$ cat config.mk
export PLATFORM = asap7
export DESIGN_NAME = soc_bus_fabric
export DESIGN_NICKNAME = d
export VERILOG_FILES = /design/src/rtl/soc_bus_fabric.sv
export SDC_FILE = /design/constraint.sdc
export NUM_CORES = 1
export LEC_CHECK = 0
export ABC_AREA = 1
export ABC_CLOCK_PERIOD_IN_PS = 350
export BUFFER_PORTS_ARGS = -buffer_cell BUFx2_ASAP7_75t_R
export CAP_MARGIN = 20
export CORE_ASPECT_RATIO = 1.5
export CORE_UTILIZATION = 51
export CORNER = BC
export DETAILED_ROUTE_END_ITERATION = 8
export GPL_TIMING_DRIVEN = 1
export PLACE_DENSITY = 0.83
export SLEW_MARGIN = 25
export SYNTH_ARGS = -nofsm -noshare
export SYNTH_HDL_FRONTEND = slang
export SYNTH_SLANG_ARGS = --single-unit
$ cat constraint.sdc
# times in ps, capacitances in fF
create_clock -name i_clk -period 350 [get_ports i_clk]
set_input_delay 0 -clock i_clk [delete_from_list [all_inputs] [get_ports i_clk]]
set_output_delay 0 -clock i_clk [all_outputs]
set_load 1 [all_outputs]
$ cat src/rtl/soc_bus_fabric.sv
// -----------------------------------------------------------------------------
// soc_bus_fabric
//
// CPU-to-peripheral bus fabric for the picorv32 native memory interface.
// The top nibble of the CPU address selects one of up to 16 regions. A request
// to a populated region is forwarded to that slave over a registered
// valid/ready handshake. A request to an unpopulated region, or to a slave
// that holds off ready for too long, completes with an error response. That
// response returns ERR_RDATA and is recorded in a sticky error flag together
// with the faulting address.
//
// Ports
//   i_clk, i_rst      system clock; asynchronous active-high reset
//   i_cpu_valid       CPU request valid
//   i_cpu_addr        CPU byte address ([31:28] selects the region)
//   i_cpu_wdata       CPU write data
//   i_cpu_wstrb       byte write strobes; 0 means read
//   o_cpu_ready       one-cycle completion pulse
//   o_cpu_rdata       read data, valid while o_cpu_ready is high
//   o_slv_valid       one-hot request to the addressed slave
//   o_slv_addr        latched address, shared by all slaves
//   o_slv_wdata       latched write data, shared by all slaves
//   o_slv_wstrb       latched write strobes, shared by all slaves
//   i_slv_ready       per-slave completion
//   i_slv_rdata       per-slave read data; slave k uses bits [32k+31:32k]
//   o_err             sticky bus-error flag
//   o_err_addr        address of the first error since the last clear
//   i_err_clr         clears o_err (a simultaneous new error wins)
// -----------------------------------------------------------------------------
module soc_bus_fabric #(
    parameter int          NUM_SLAVES = 8,
    parameter logic [15:0] SLAVE_EN   = 16'h003F,
    parameter int          TIMEOUT    = 255,
    parameter logic [31:0] ERR_RDATA  = 32'hDEAD_BEEF
) (
    input  logic                     i_clk,
    input  logic                     i_rst,
    input  logic                     i_cpu_valid,
    input  logic [31:0]              i_cpu_addr,
    input  logic [31:0]              i_cpu_wdata,
    input  logic [3:0]               i_cpu_wstrb,
    output logic                     o_cpu_ready,
    output logic [31:0]              o_cpu_rdata,
    output logic [NUM_SLAVES-1:0]    o_slv_valid,
    output logic [31:0]              o_slv_addr,
    output logic [31:0]              o_slv_wdata,
    output logic [3:0]               o_slv_wstrb,
    input  logic [NUM_SLAVES-1:0]    i_slv_ready,
    input  logic [32*NUM_SLAVES-1:0] i_slv_rdata,
    output logic                     o_err,
    output logic [31:0]              o_err_addr,
    input  logic                     i_err_clr
);

    // The counter only has to reach TIMEOUT. It keeps one bit when the
    // timeout is disabled so that the declarations stay legal.
    localparam int              CNT_W  = (TIMEOUT > 0) ? $clog2(TIMEOUT + 1) : 1;
    localparam logic [CNT_W-1:0] TO_CNT = CNT_W'(TIMEOUT);

    typedef enum logic [1:0] {
        ST_IDLE,
        ST_ACCESS,
        ST_RESP
    } state_e;

    state_e                  state_q, state_d;
    logic [3:0]              region_q, region_d;
    logic [CNT_W-1:0]        cnt_q, cnt_d;
    logic [NUM_SLAVES-1:0]   slv_valid_q, slv_valid_d;
    logic [31:0]             slv_addr_q, slv_addr_d;
    logic [31:0]             slv_wdata_q, slv_wdata_d;
    logic [3:0]              slv_wstrb_q, slv_wstrb_d;
    logic                    cpu_ready_q, cpu_ready_d;
    logic [31:0]             cpu_rdata_q, cpu_rdata_d;
    logic                    err_q, err_d;
    logic [31:0]             err_addr_q, err_addr_d;

    logic [15:0]             pop_mask;
    logic                    sel_ready;
    logic [31:0]             sel_rdata;
    logic                    timeout_hit;
    logic                    err_set;

    // A region counts as populated only if its enable bit is set and it also
    // lies inside the range of instantiated slave ports.
    always_comb begin
        pop_mask = '0;
        for (int k = 0; k < 16; k++) begin
            pop_mask[k] = SLAVE_EN[k] && (k < NUM_SLAVES);
        end
    end

    // Pick the ready and read data of the latched region. Ready bits from every
    // other slave are ignored.
    always_comb begin
        sel_ready = 1'b0;
        sel_rdata = '0;
        for (int k = 0; k < NUM_SLAVES; k++) begin
            if (region_q == 4'(k)) begin
                sel_ready = i_slv_ready[k];
                sel_rdata = i_slv_rdata[32*k +: 32];
            end
        end
    end

    assign timeout_hit = (TIMEOUT != 0) && (cnt_q == TO_CNT);

    always_comb begin
        // NOTE: every signal driven here gets a default first, so that no path
        // leaves it unassigned and no latch is inferred.
        state_d     = state_q;
        region_d    = region_q;
        cnt_d       = cnt_q;
        slv_valid_d = slv_valid_q;
        slv_addr_d  = slv_addr_q;
        slv_wdata_d = slv_wdata_q;
        slv_wstrb_d = slv_wstrb_q;
        cpu_ready_d = 1'b0;
        cpu_rdata_d = cpu_rdata_q;
        err_set     = 1'b0;

        unique case (state_q)
            ST_IDLE: begin
                if (i_cpu_valid) begin
                    slv_addr_d  = i_cpu_addr;
                    slv_wdata_d = i_cpu_wdata;
                    slv_wstrb_d = i_cpu_wstrb;
                    region_d    = i_cpu_addr[31:28];
                    cnt_d       = '0;
                    if (pop_mask[i_cpu_addr[31:28]]) begin
                        state_d = ST_ACCESS;
                        for (int k = 0; k < NUM_SLAVES; k++) begin
                            slv_valid_d[k] = (i_cpu_addr[31:28] == 4'(k));
                        end
                    end else begin
                        // Nothing is behind this region. Answer straight away,
                        // and any write is simply dropped.
                        state_d     = ST_RESP;
                        cpu_ready_d = 1'b1;
                        cpu_rdata_d = ERR_RDATA;
                        err_set     = 1'b1;
                    end
                end
            end

            ST_ACCESS: begin
                if (cnt_q != {CNT_W{1'b1}}) begin
                    cnt_d = cnt_q + CNT_W'(1);
                end
                // Ready is checked before the timeout, so a slave that answers
                // on the final allowed cycle still gets a normal response.
                if (sel_ready) begin
                    state_d     = ST_RESP;
                    slv_valid_d = '0;
                    cpu_ready_d = 1'b1;
                    cpu_rdata_d = sel_rdata;
                end else if (timeout_hit) begin
                    state_d     = ST_RESP;
                    slv_valid_d = '0;
                    cpu_ready_d = 1'b1;
                    cpu_rdata_d = ERR_RDATA;
                    err_set     = 1'b1;
                end
            end

            ST_RESP: begin
                // Always go back through IDLE. If the CPU keeps valid high
                // during its ready cycle, this stops it from seeing a second
                // ready pulse.
                state_d = ST_IDLE;
            end

            default: begin
                state_d = ST_IDLE;
            end
        endcase
    end

    // A new error sets the flag even when a clear arrives in the same cycle.
    // The address is captured only for the first error since the last clear.
    always_comb begin
        err_d      = err_set | (err_q & ~i_err_clr);
        err_addr_d = (err_set && !err_q) ? slv_addr_d : err_addr_q;
    end

    // NOTE: state registers use non-blocking assignments only. Every flop then
    // samples the pre-edge value of every other flop, whatever the block order.
    always_ff @(posedge i_clk or posedge i_rst) begin
        if (i_rst) begin
            state_q     <= ST_IDLE;
            region_q    <= '0;
            cnt_q       <= '0;
            slv_valid_q <= '0;
            slv_addr_q  <= '0;
            slv_wdata_q <= '0;
            slv_wstrb_q <= '0;
            cpu_ready_q <= 1'b0;
            cpu_rdata_q <= '0;
            err_q       <= 1'b0;
            err_addr_q  <= '0;
        end else begin
            state_q     <= state_d;
            region_q    <= region_d;
            cnt_q       <= cnt_d;
            slv_valid_q <= slv_valid_d;
            slv_addr_q  <= slv_addr_d;
            slv_wdata_q <= slv_wdata_d;
            slv_wstrb_q <= slv_wstrb_d;
            cpu_ready_q <= cpu_ready_d;
            cpu_rdata_q <= cpu_rdata_d;
            err_q       <= err_d;
            err_addr_q  <= err_addr_d;
        end
    end

    assign o_cpu_ready = cpu_ready_q;
    assign o_cpu_rdata = cpu_rdata_q;
    assign o_slv_valid = slv_valid_q;
    assign o_slv_addr  = slv_addr_q;
    assign o_slv_wdata = slv_wdata_q;
    assign o_slv_wstrb = slv_wstrb_q;
    assign o_err       = err_q;
    assign o_err_addr  = err_addr_q;

endmodule

==> results of run 1 <==
cells by family after synthesis:
group                     Yosys count  synth area share (%)
other                               1                0.0283
and+or+nand+nor                   429                  32.0
buffers and inverters             264                  9.34
DFF                               156                  38.3
AOI/OAI and AO/OA                 271                  19.7
xor gates and xnor gates            6                 0.623
cells in the final DEF, fill, tap and decap left out, types with 5 or more instances in the layout:
cell type,Yosys,routed
AO21x1,92,92
AND3x1,26,25
DFFASRHQNx1,156,156
NAND2x1,114,114
NOR2x1,155,155
AND5x1,6,6
AOI21x1,44,44
NAND2x2,36,36
BUFx6f,4,6
OAI22x1,12,12
AND2x2,8,8
INVx3,1,5
NOR3x1,20,20
AOI22x1,18,18
OAI21x1,59,59
BUFx3,4,15
TIEHIx1,1,156
NAND3x1,25,25
AO32x1,9,9
AO22x1,34,34
INVx1,195,194
BUFx10,0,16
NAND3x2,30,30
BUFx2,53,1068
state kept, by name, summed over array words and instances (netlist names), 2 cells and up:
signal,count
o_cpu_rdata,32
region_q,4
o_slv_addr,32
o_slv_wdata,32
o_slv_valid,8
cnt_q,8
state_q,2
o_err_addr,32
o_slv_wstrb,4
critical path, stage by stage (launching register included):
cell and delay, ps:
DFFASRHQNx1 67, NOR2x2 40, INVx3 17, NOR2x1 50, BUFx3 35, AOI22x1 9, BUFx2 19, NAND3x1 8
BUFx2 18, NOR3x1 9, BUFx2 17, AOI21x1 8, BUFx2 16
area by class of cell:
type | count | area, um^2
tie cells | 156 | 6.82
inverters | 200 | 8.86
clock buffers | 22 | 4.37
flip-flops and latches | 156 | 59.1
fillers | 1119 | 52.2
repair buffers | 1088 | 80.0
clock inverters | 10 | 1.12
well taps | 156 | 4.55
multi-input cells | 706 | 80.9
power groups by stage:
stage	logic, mW	registers [mW]	clock network (mW)
after floorplan	1.95	1.26	0
after global placement	2.46	1.28	0
after detailed placement	2.49	1.29	0
after CTS	2.92	1.28	0.653
after global routing	3.26	1.31	0.679
final	3.15	1.30	0.656
per-layer routing:
layer	vias up	global-route usage, %	routed length [um]
M1	5818	-	-
M2	8356	29.0	1470
M3	1766	35.0	3020
M4	311	7.42	906
M5	6	6.02	357
M6	2	0	2
M7	-	0	4
through the flow:
step,util [%],cells
finish,82.5,2494
global route,82.5,2494
CTS,77.4,2287
detailed placement,66.2,1872
global placement,66.2,1872
floorplan,-,1282
worst max-delay path by stage:
| stage | startpoint | endpoint | slack (ps) | cells past startpoint |
|---|---|---|---|---|
| 5_1_grt | region_q[1] | o_cpu_rdata[18] | 3 | 12 |
| 4_1_cts | region_q[1] | o_cpu_rdata[18] | 22 | 12 |
| 3_5_place_dp | region_q[1] | o_cpu_rdata[7] | 47 | 9 |
| 2_1_floorplan | i_rst | cnt_q[0] | 57 | 1 |
| 6_report | region_q[1] | o_cpu_rdata[18] | 14 | 12 |
| 3_3_place_gp | region_q[1] | o_cpu_rdata[27] | 53 | 9 |
timing repair:
item | in CTS | in global routing
setup buffers | 0 | 0
endpoints found under the hold margin | 211 | 163
endpoints found under the setup margin | 0 | 0
hold buffers | 383 | 207
==> flow_metrics.tcl, run 1 <==
set metrics [dict create \
    finalSetupViolCount 0 \
    drc 0 \
    drv_slew 0 \
    grt_pass1_vias 14500 \
    die_w_um 16.2 \
    drive_gt1_share_pct 52.0 \
    boundaryPins 478 \
    placeableCoreArea_um2 298 \
    synth_area_um2 154 \
    fin_ws_ps 13.7 \
    startpoint_type "flip-flop" \
    place.gp.congestion 0.605 \
    ir_drop_uv 7370 \
    clk_pin_slew_ps 14 \
    clock_power_share_pct 12.8 \
    grt_pass1_wl_um 7550 \
    synth_warnings 1 \
    h-tree-depth 4 \
    holdPathStages 7 \
    ys_types 33 \
    synth_top_area_share_pct 38.3 \
    core.rowCount 78 \
    critPathMaxFanout 17 \
    ys_seq_area_share_pct 38.3 \
    dieArea_um2 378 \
    critPathKind "flip-flop to flip-flop" \
    cts.path.max_buffers 2 \
    min_period_over_period_pct 96.1 \
    ys_dominant_reg_cell "DFFASRHQNx1" \
    synth-async-reset-ratio_pct 100 \
    max_freq_mhz 2970 \
    stdcell_area_um2 246 \
    hold_class "primary input to flip-flop" \
    hold_start "i_slv_ready[2]" \
    netlist_top_cells_count "INVx1, DFFASRHQNx1, NOR2x1" \
    p_comb_share_pct 61.7 \
    p_int_mw 2.85 \
    viasPerCell 6.52 \
    end_kind "flip-flop" \
    ant_nets 0 \
    wire_per_inst_um 2.31 \
    maxCapViolCount 0 \
    synthTopCellsByArea "DFFASRHQNx1, NOR2x1, NAND2x1, NAND3x2, INVx1" \
    hold_violations 0 \
    rsz0062_at_grt "no" \
    cts_tree "done" \
    nNetsFinal 2661 \
    timing.rr.end "o_cpu_rdata[18]" \
    syn_to_final_growth_pct 59.2 \
    sequentialPowerShare_pct 25.5 \
    worstPathRequired_ps 399 \
    cts_resized 0 \
    vias 16300 \
    grt_max_degree 69 \
    outcome "finished clean" \
    swShare_pct 44.1 \
    place_worst_setup_slack_ps 47.0 \
    switching_power_mw 2.25 \
    grt_use_total_pct 15.9 \
    power_mw 5.11 \
    crit_arrival_ps 385 \
    tightest_slew_ps 174 \
    worst_hold_slack_ps 0.139 \
    post-synth-top-area-cell "DFFASRHQNx1" \
    tns_ps 0 \
    n_antenna_cell 0 \
    min_to "state_q[1]" \
    port_buffers 477 \
    synth-seq-cells 156 \
    ctsRootBufferMaster "BUFx4" \
    reg2reg_slack_ps 14 \
    min_period_ps 336 \
    relSlewSlack_pct 45.7 \
    clk_latency_ps 65 \
    clkSinkCount 156 \
    p_leak_nw 136 \
    grt-ovfl-total 0 \
    dp_hpwl_um 3380 \
    skew_ps 4.90 \
    dpl_cell_area_um2 197 \
    numCtsBuffers 17 \
    power.density_mw_per_mm2 20800 \
    first_pass_iters 4 \
    yosysMostFrequentCell "INVx1" \
    routed_wl_um 5760 \
    syn-instance-count 1127 \
    die_height_um 23.3 \
    rr_worst_depth 12 \
    start_util_pct 51.8 \
    r2r-start "region_q[1]" \
    syn_avg_cell_area_um2 0.137 \
    drtIter0Drc 273 \
]
(Power assumes the default switching activity.)
==> inputs of run 2 (changes only) <==
--- a/config.mk
+++ b/config.mk
@@ -6,15 +6,15 @@
 export NUM_CORES = 1
 export LEC_CHECK = 0
 export ABC_AREA = 1
-export ABC_CLOCK_PERIOD_IN_PS = 350
+export ABC_CLOCK_PERIOD_IN_PS = 401
 export BUFFER_PORTS_ARGS = -buffer_cell BUFx2_ASAP7_75t_R
 export CAP_MARGIN = 20
 export CORE_ASPECT_RATIO = 1.5
-export CORE_UTILIZATION = 51
+export CORE_UTILIZATION = 55
 export CORNER = BC
 export DETAILED_ROUTE_END_ITERATION = 8
 export GPL_TIMING_DRIVEN = 1
-export PLACE_DENSITY = 0.83
+export PLACE_DENSITY = 0.88
 export SLEW_MARGIN = 25
 export SYNTH_ARGS = -nofsm -noshare
 export SYNTH_HDL_FRONTEND = slang
==> constraint.sdc (replaced) <==
# times in ps, capacitances in fF
create_clock -name i_clk -period 401 [get_ports i_clk]
set_input_delay 0 -clock i_clk [delete_from_list [all_inputs] [get_ports i_clk]]
set_output_delay 0 -clock i_clk [all_outputs]
set_load 1 [all_outputs]
==> run 2 against run 1 <==
The flow now finishes with violations (hold timing). Register-to-register slack improved by 35 ps. Critical path depth grew 1. Sequential share of layout area increased by 0.17 points. Via count rose by 3.1%. Clock-buffer cell count unchanged. Non-clock buffer count fell by 21. Critical endpoint is now o_cpu_rdata[2]. Largest cell class unchanged. Highest routed layer unchanged.
==> flow_metrics.tcl, run 2 (synthesis results as in run 1) <==
set metrics [dict create \
    dpl_cell_area_um2 197 \
    stdcell_area_um2 244 \
    clk_pin_slew_ps 14 \
    power_mw 4.50 \
    die_w_um 15.7 \
    clock_power_share_pct 12.8 \
    drtIter0Drc 362 \
    grt_pass1_vias 14900 \
    min_period_ps 353 \
    die_height_um 22.5 \
    dieArea_um2 353 \
    fin_ws_ps 48.4 \
    layout_commonest_cell "BUFx2" \
    grt_pass1_wl_um 7800 \
    relSlewSlack_pct 9.81 \
    critPathMaxFanout 19 \
    max_freq_mhz 2840 \
    port_buffers 477 \
    dpl.cell_count 1864 \
    viasPerCell 6.79 \
    grt-ovfl-total 0 \
    finalSetupViolCount 0 \
    violations "hold timing" \
    critPathKind "flip-flop to flip-flop" \
    hold_class "primary input to flip-flop" \
    p_int_mw 2.49 \
    cts_resized 0 \
    maxCapViolCount 0 \
    cts.path.max_buffers 2 \
    skew_ps 4.99 \
    ctsRootBufferMaster "BUFx4" \
    nNetsFinal 2640 \
    crit_arrival_ps 404 \
    p_leak_nw 135 \
    cts_setup_buffers 0 \
    clkSinkCount 156 \
    cts_tree "done" \
    worstPathRequired_ps 452 \
    ir_drop_uv 6570 \
    power.density_mw_per_mm2 18400 \
    wire_per_inst_um 2.46 \
    tightest_slew_ps 289 \
    nFillCells 824 \
    routed_wl_um 6070 \
    final_cell_mix "BUFx2, INVx1, DFFASRHQNx1, TIEHIx1, NOR2x1" \
    vias 16800 \
    startpoint_type "flip-flop" \
    place_worst_setup_slack_ps 99.5 \
    stdcell_count 2467 \
    first_pass_iters 4 \
    swShare_pct 44.6 \
    place.gp.congestion 0.588 \
    drive_gt1_share_pct 51.5 \
    tns_ps 0 \
    drv_slew 0 \
    rsz0062_at_grt "no" \
    core.rowCount 75 \
    end_kind "flip-flop" \
    drc 0 \
    syn_to_final_growth_pct 58.1 \
    numCtsBuffers 17 \
    min_period_over_period_pct 87.9 \
    sequentialPowerShare_pct 25.5 \
    n_antenna_cell 0 \
    ant_nets 0 \
    start_util_pct 56.0 \
    fin_util_pct 88.6 \
    p_comb_share_pct 61.7 \
    switching_power_mw 2.01 \
    dp_hpwl_um 3350 \
    grt_use_total_pct 17.4 \
    outcome "finished, violations left" \
    grt_max_degree 99 \
    worst_hold_slack_ps -0.405 \
    h-tree-depth 4 \
    boundaryPins 478 \
    clk_latency_ps 65 \
    placeableCoreArea_um2 276 \
    hold_violations 1 \
]
==> run 2: changes by cell type in the layout (fill, tap and decap cells not counted) <==
cell and change:
BUFx8 +2, BUFx16f +1, BUFx3 -2, BUFx2 -20, INVx5 +2, INVx3 -1
BUFx6f -1, BUFx12 -1, CKINVDCx5p33 -1
==> run 2: worst max-delay path, cell delays in order (launching register included) <==
cell and delay (ps):
DFFASRHQNx1 67, NOR2x2 41, INVx3 17, NOR2x1 63, AO22x1 31, BUFx2 15
NOR2x1 8, BUFx2 15, NAND2x1 8, BUFx2 15, NOR2x1 6, BUFx2 19
AOI21x1 8, BUFx2 16
==> run 2: area by class of cell <==
| class | count | area (um^2) | area share (%) |
|---|---|---|---|
| flip-flops and latches | 156 | 59.1 | 24.2 |
| clock inverters | 10 | 0.933 | 0.382 |
| inverters | 200 | 8.86 | 3.63 |
| clock buffers | 22 | 4.42 | 1.81 |
| tie cells | 156 | 6.82 | 2.80 |
| well taps | 150 | 4.37 | 1.79 |
| multi-input cells | 706 | 80.9 | 33.2 |
| repair buffers | 1067 | 78.6 | 32.2 |
==> run 2: final timing paths <==
kind	from	to	slack, ps	depth (start not counted)
worst min-delay path	i_cpu_addr[10]	o_slv_addr[10]	-0.4	6
worst max register to register	region_q[1]	o_cpu_rdata[2]	48	13
max in group asynchronous	i_rst	o_slv_wdata[9]	316	8
worst max-delay path	region_q[1]	o_cpu_rdata[2]	48	13
worst min register to register	cnt_q[1]	cnt_q[1]	43	1
min in group asynchronous	i_rst	cnt_q[0]	6	7
==> run 2: power groups by stage <==
stage          logic [mW]  clock network, mW  registers [mW]
3_5_place_dp         2.17                  0            1.13
2_1_floorplan        1.70                  0            1.10
4_1_cts              2.54              0.570            1.12
3_3_place_gp         2.14                  0            1.12
5_1_grt              2.85              0.592            1.15
6_report             2.78              0.578            1.15
==> run 2: per-layer routing <==
layer | track usage (%) | vias up | share of wire (%) | routed length [um]
M4 | 8.22 | 346 | 17 | 1030
M6 | 0 | 4 | 0.066 | 4
M2 | 31.6 | 8521 | 24 | 1480
M7 | 0.112 | - | 0.066 | 4
M1 | - | 5779 | - | -
M3 | 38.1 | 2102 | 52 | 3160
M5 | 7.15 | 8 | 6.4 | 386
==> run 2: what timing repair did <==
action,CTS,global route
setup endpoints to repair,0,0
endpoints found under the hold margin,220,96
hold buffers,384,187
==> inputs of run 3 (changes only) <==
--- a/config.mk
+++ b/config.mk
@@ -15,6 +15,7 @@
 export DETAILED_ROUTE_END_ITERATION = 8
 export GPL_TIMING_DRIVEN = 1
 export PLACE_DENSITY = 0.88
+export REMOVE_ABC_BUFFERS = 1
 export SLEW_MARGIN = 25
 export SYNTH_ARGS = -nofsm -noshare
 export SYNTH_HDL_FRONTEND = slang
==> run 3 against run 2 <==
The flow now finishes without violations. Non-clock buffer count up 38. Power up 0.36%. Setup slack worse by 43 ps. Clock-buffer cell count down 3. Critical path type unchanged. Critical endpoint is now o_cpu_rdata[28].
==> flow_metrics.tcl, run 3 (synthesis results as in run 1) <==
set metrics [dict create \
    outcome "finished clean" \
    cts_tree "done" \
    placeableCoreArea_um2 276 \
    min_period_over_period_pct 98.6 \
    routed_wl_um 6390 \
    min_period_ps 396 \
    p_int_mw 2.47 \
    sequentialPowerShare_pct 25.4 \
    drc 0 \
    dieArea_um2 353 \
    swShare_pct 45.4 \
    cts.path.max_buffers 2 \
    clock_power_share_pct 12.2 \
    min_to "state_q[0]" \
    boundaryPins 478 \
    rr_worst_depth 13 \
    hold_start "i_slv_ready[2]" \
    critPathMaxFanout 33 \
    die_w_um 15.7 \
    finalSetupViolCount 0 \
    place.gp.congestion 0.610 \
    timing.rr.end "o_cpu_rdata[28]" \
    first_pass_iters 4 \
    ctsRootBufferMaster "BUFx4" \
    switching_power_mw 2.05 \
    final_cell_mix "BUFx2, INVx1, DFFASRHQNx1, TIEHIx1, NOR2x1" \
    power.density_mw_per_mm2 18200 \
    grt-ovfl-total 0 \
    grt_max_degree 94 \
    cts_resized 0 \
    p_leak_nw 136 \
    rsz0062_at_grt "no" \
    holdPathStages 7 \
    die_height_um 22.5 \
    ant_nets 0 \
    crit_arrival_ps 445 \
    viasPerCell 6.87 \
    start_util_pct 56.0 \
    nNetsFinal 2678 \
    layout_commonest_cell "BUFx2" \
    relSlewSlack_pct 17.6 \
    core.rowCount 75 \
    end_kind "flip-flop" \
    tightest_slew_ps 264 \
    hold_violations 0 \
    p_comb_share_pct 62.4 \
    maxCapViolCount 0 \
    dp_hpwl_um 3470 \
    h-tree-depth 4 \
    n_antenna_cell 0 \
    grt_pass1_wl_um 7900 \
    wire_per_inst_um 2.55 \
    stdcell_count 2505 \
    vias 17200 \
    port_buffers 477 \
    grt_pass1_vias 14700 \
    tns_ps 0 \
    drv_slew 0 \
    critPathKind "flip-flop to flip-flop" \
    worstPathRequired_ps 451 \
    clk_latency_ps 67 \
    clk_pin_slew_ps 13 \
    startpoint_type "flip-flop" \
    numCtsBuffers 17 \
    hold_class "primary input to flip-flop" \
    skew_ps 4.82 \
    ir_drop_uv 8700 \
    cts_setup_buffers 0 \
    drtIter0Drc 341 \
    dpl.cell_count 1869 \
    r2r-start "region_q[1]" \
    syn_to_final_growth_pct 60.4 \
    clkSinkCount 156 \
    hold_buffers 382 \
    max_freq_mhz 2530 \
    reg2reg_slack_ps 5 \
    drive_gt1_share_pct 52.3 \
    grt_use_total_pct 17.9 \
]
[run 3: cell count changes in the layout (fill, tap and decap cells not counted)]
| cell | previous run | this run |
|---|---|---|
| BUFx2 | 1048 | 1081 |
| INVx5 | 6 | 2 |
| BUFx12 | 3 | 0 |
| BUFx3 | 13 | 16 |
| CKINVDCx5p33 | 0 | 3 |
| INVx4 | 2 | 5 |
| BUFx16f | 1 | 2 |
| BUFx6f | 5 | 6 |
| CKINVDCx6p67 | 0 | 1 |
[run 3: cell type report]
cell class                 instances  area (um^2)
timing repair buffer            1105         81.7
clock buffer                      19         3.72
tap                              150         4.37
multi-input combinational        706         80.9
sequential                       156         59.1
inverter                         200         8.86
fill                             745         27.9
tie                              156         6.82
clock inverter                    13         2.10
[run 3: worst max-delay path by stage]
| stage | startpoint | end | slack [ps] | depth (start not counted) |
|---|---|---|---|---|
| 4_1_cts | region_q[1] | o_cpu_rdata[25] | 33 | 13 |
| 2_1_floorplan | state_q[0] | o_err_addr[29] | -364 | 7 |
| 5_1_grt | region_q[1] | o_cpu_rdata[28] | 9 | 13 |
| 3_5_place_dp | region_q[1] | o_cpu_rdata[28] | 72 | 10 |
| 6_report | region_q[1] | o_cpu_rdata[28] | 5 | 13 |
| 3_3_place_gp | region_q[1] | o_cpu_rdata[5] | 78 | 10 |
[run 3: power by group through the flow]
stage,clock network (mW),registers (mW),logic (mW)
2_1_floorplan,0,1.16,1.66
3_3_place_gp,0,1.12,2.14
3_5_place_dp,0,1.13,2.18
4_1_cts,0.546,1.12,2.54
5_1_grt,0.567,1.15,2.89
6_report,0.551,1.15,2.82
[run 3: metal layers]
layer	track usage [%]	vias up	wire [um]
M3	38.3	2288	3260
M7	0	-	0
M6	0	0	4
M2	33.2	8730	1560
M5	6.22	6	361
M4	9.78	339	1200
M1	-	5854	-
[run 3: critical path, stage by stage (launching register included)]
cell and delay (ps):
DFFASRHQNx1 68, INVx2 18, NAND2x2 20, NOR2x2 12, BUFx3 29, INVx1 85, OR2x2 33, OAI21x1 10
NAND2x1 9, BUFx2 14, NOR2x1 6, BUFx2 19, AOI21x1 9, BUFx2 18
[run 3: stage by stage]
stage	util [%]	hold WS, ps	power [mW]	setup slack [ps]	cell area [um^2]
after floorplan	-	-4.34	2.82	-364	156
after global placement	71.6	7.63	3.26	77.8	197
after detailed placement	71.8	7.94	3.30	72.3	198
after CTS	84.0	-29.9	4.20	33.3	231
after global routing	89.9	1.89	4.61	9.27	248
final	89.9	3.88	4.52	5.49	248
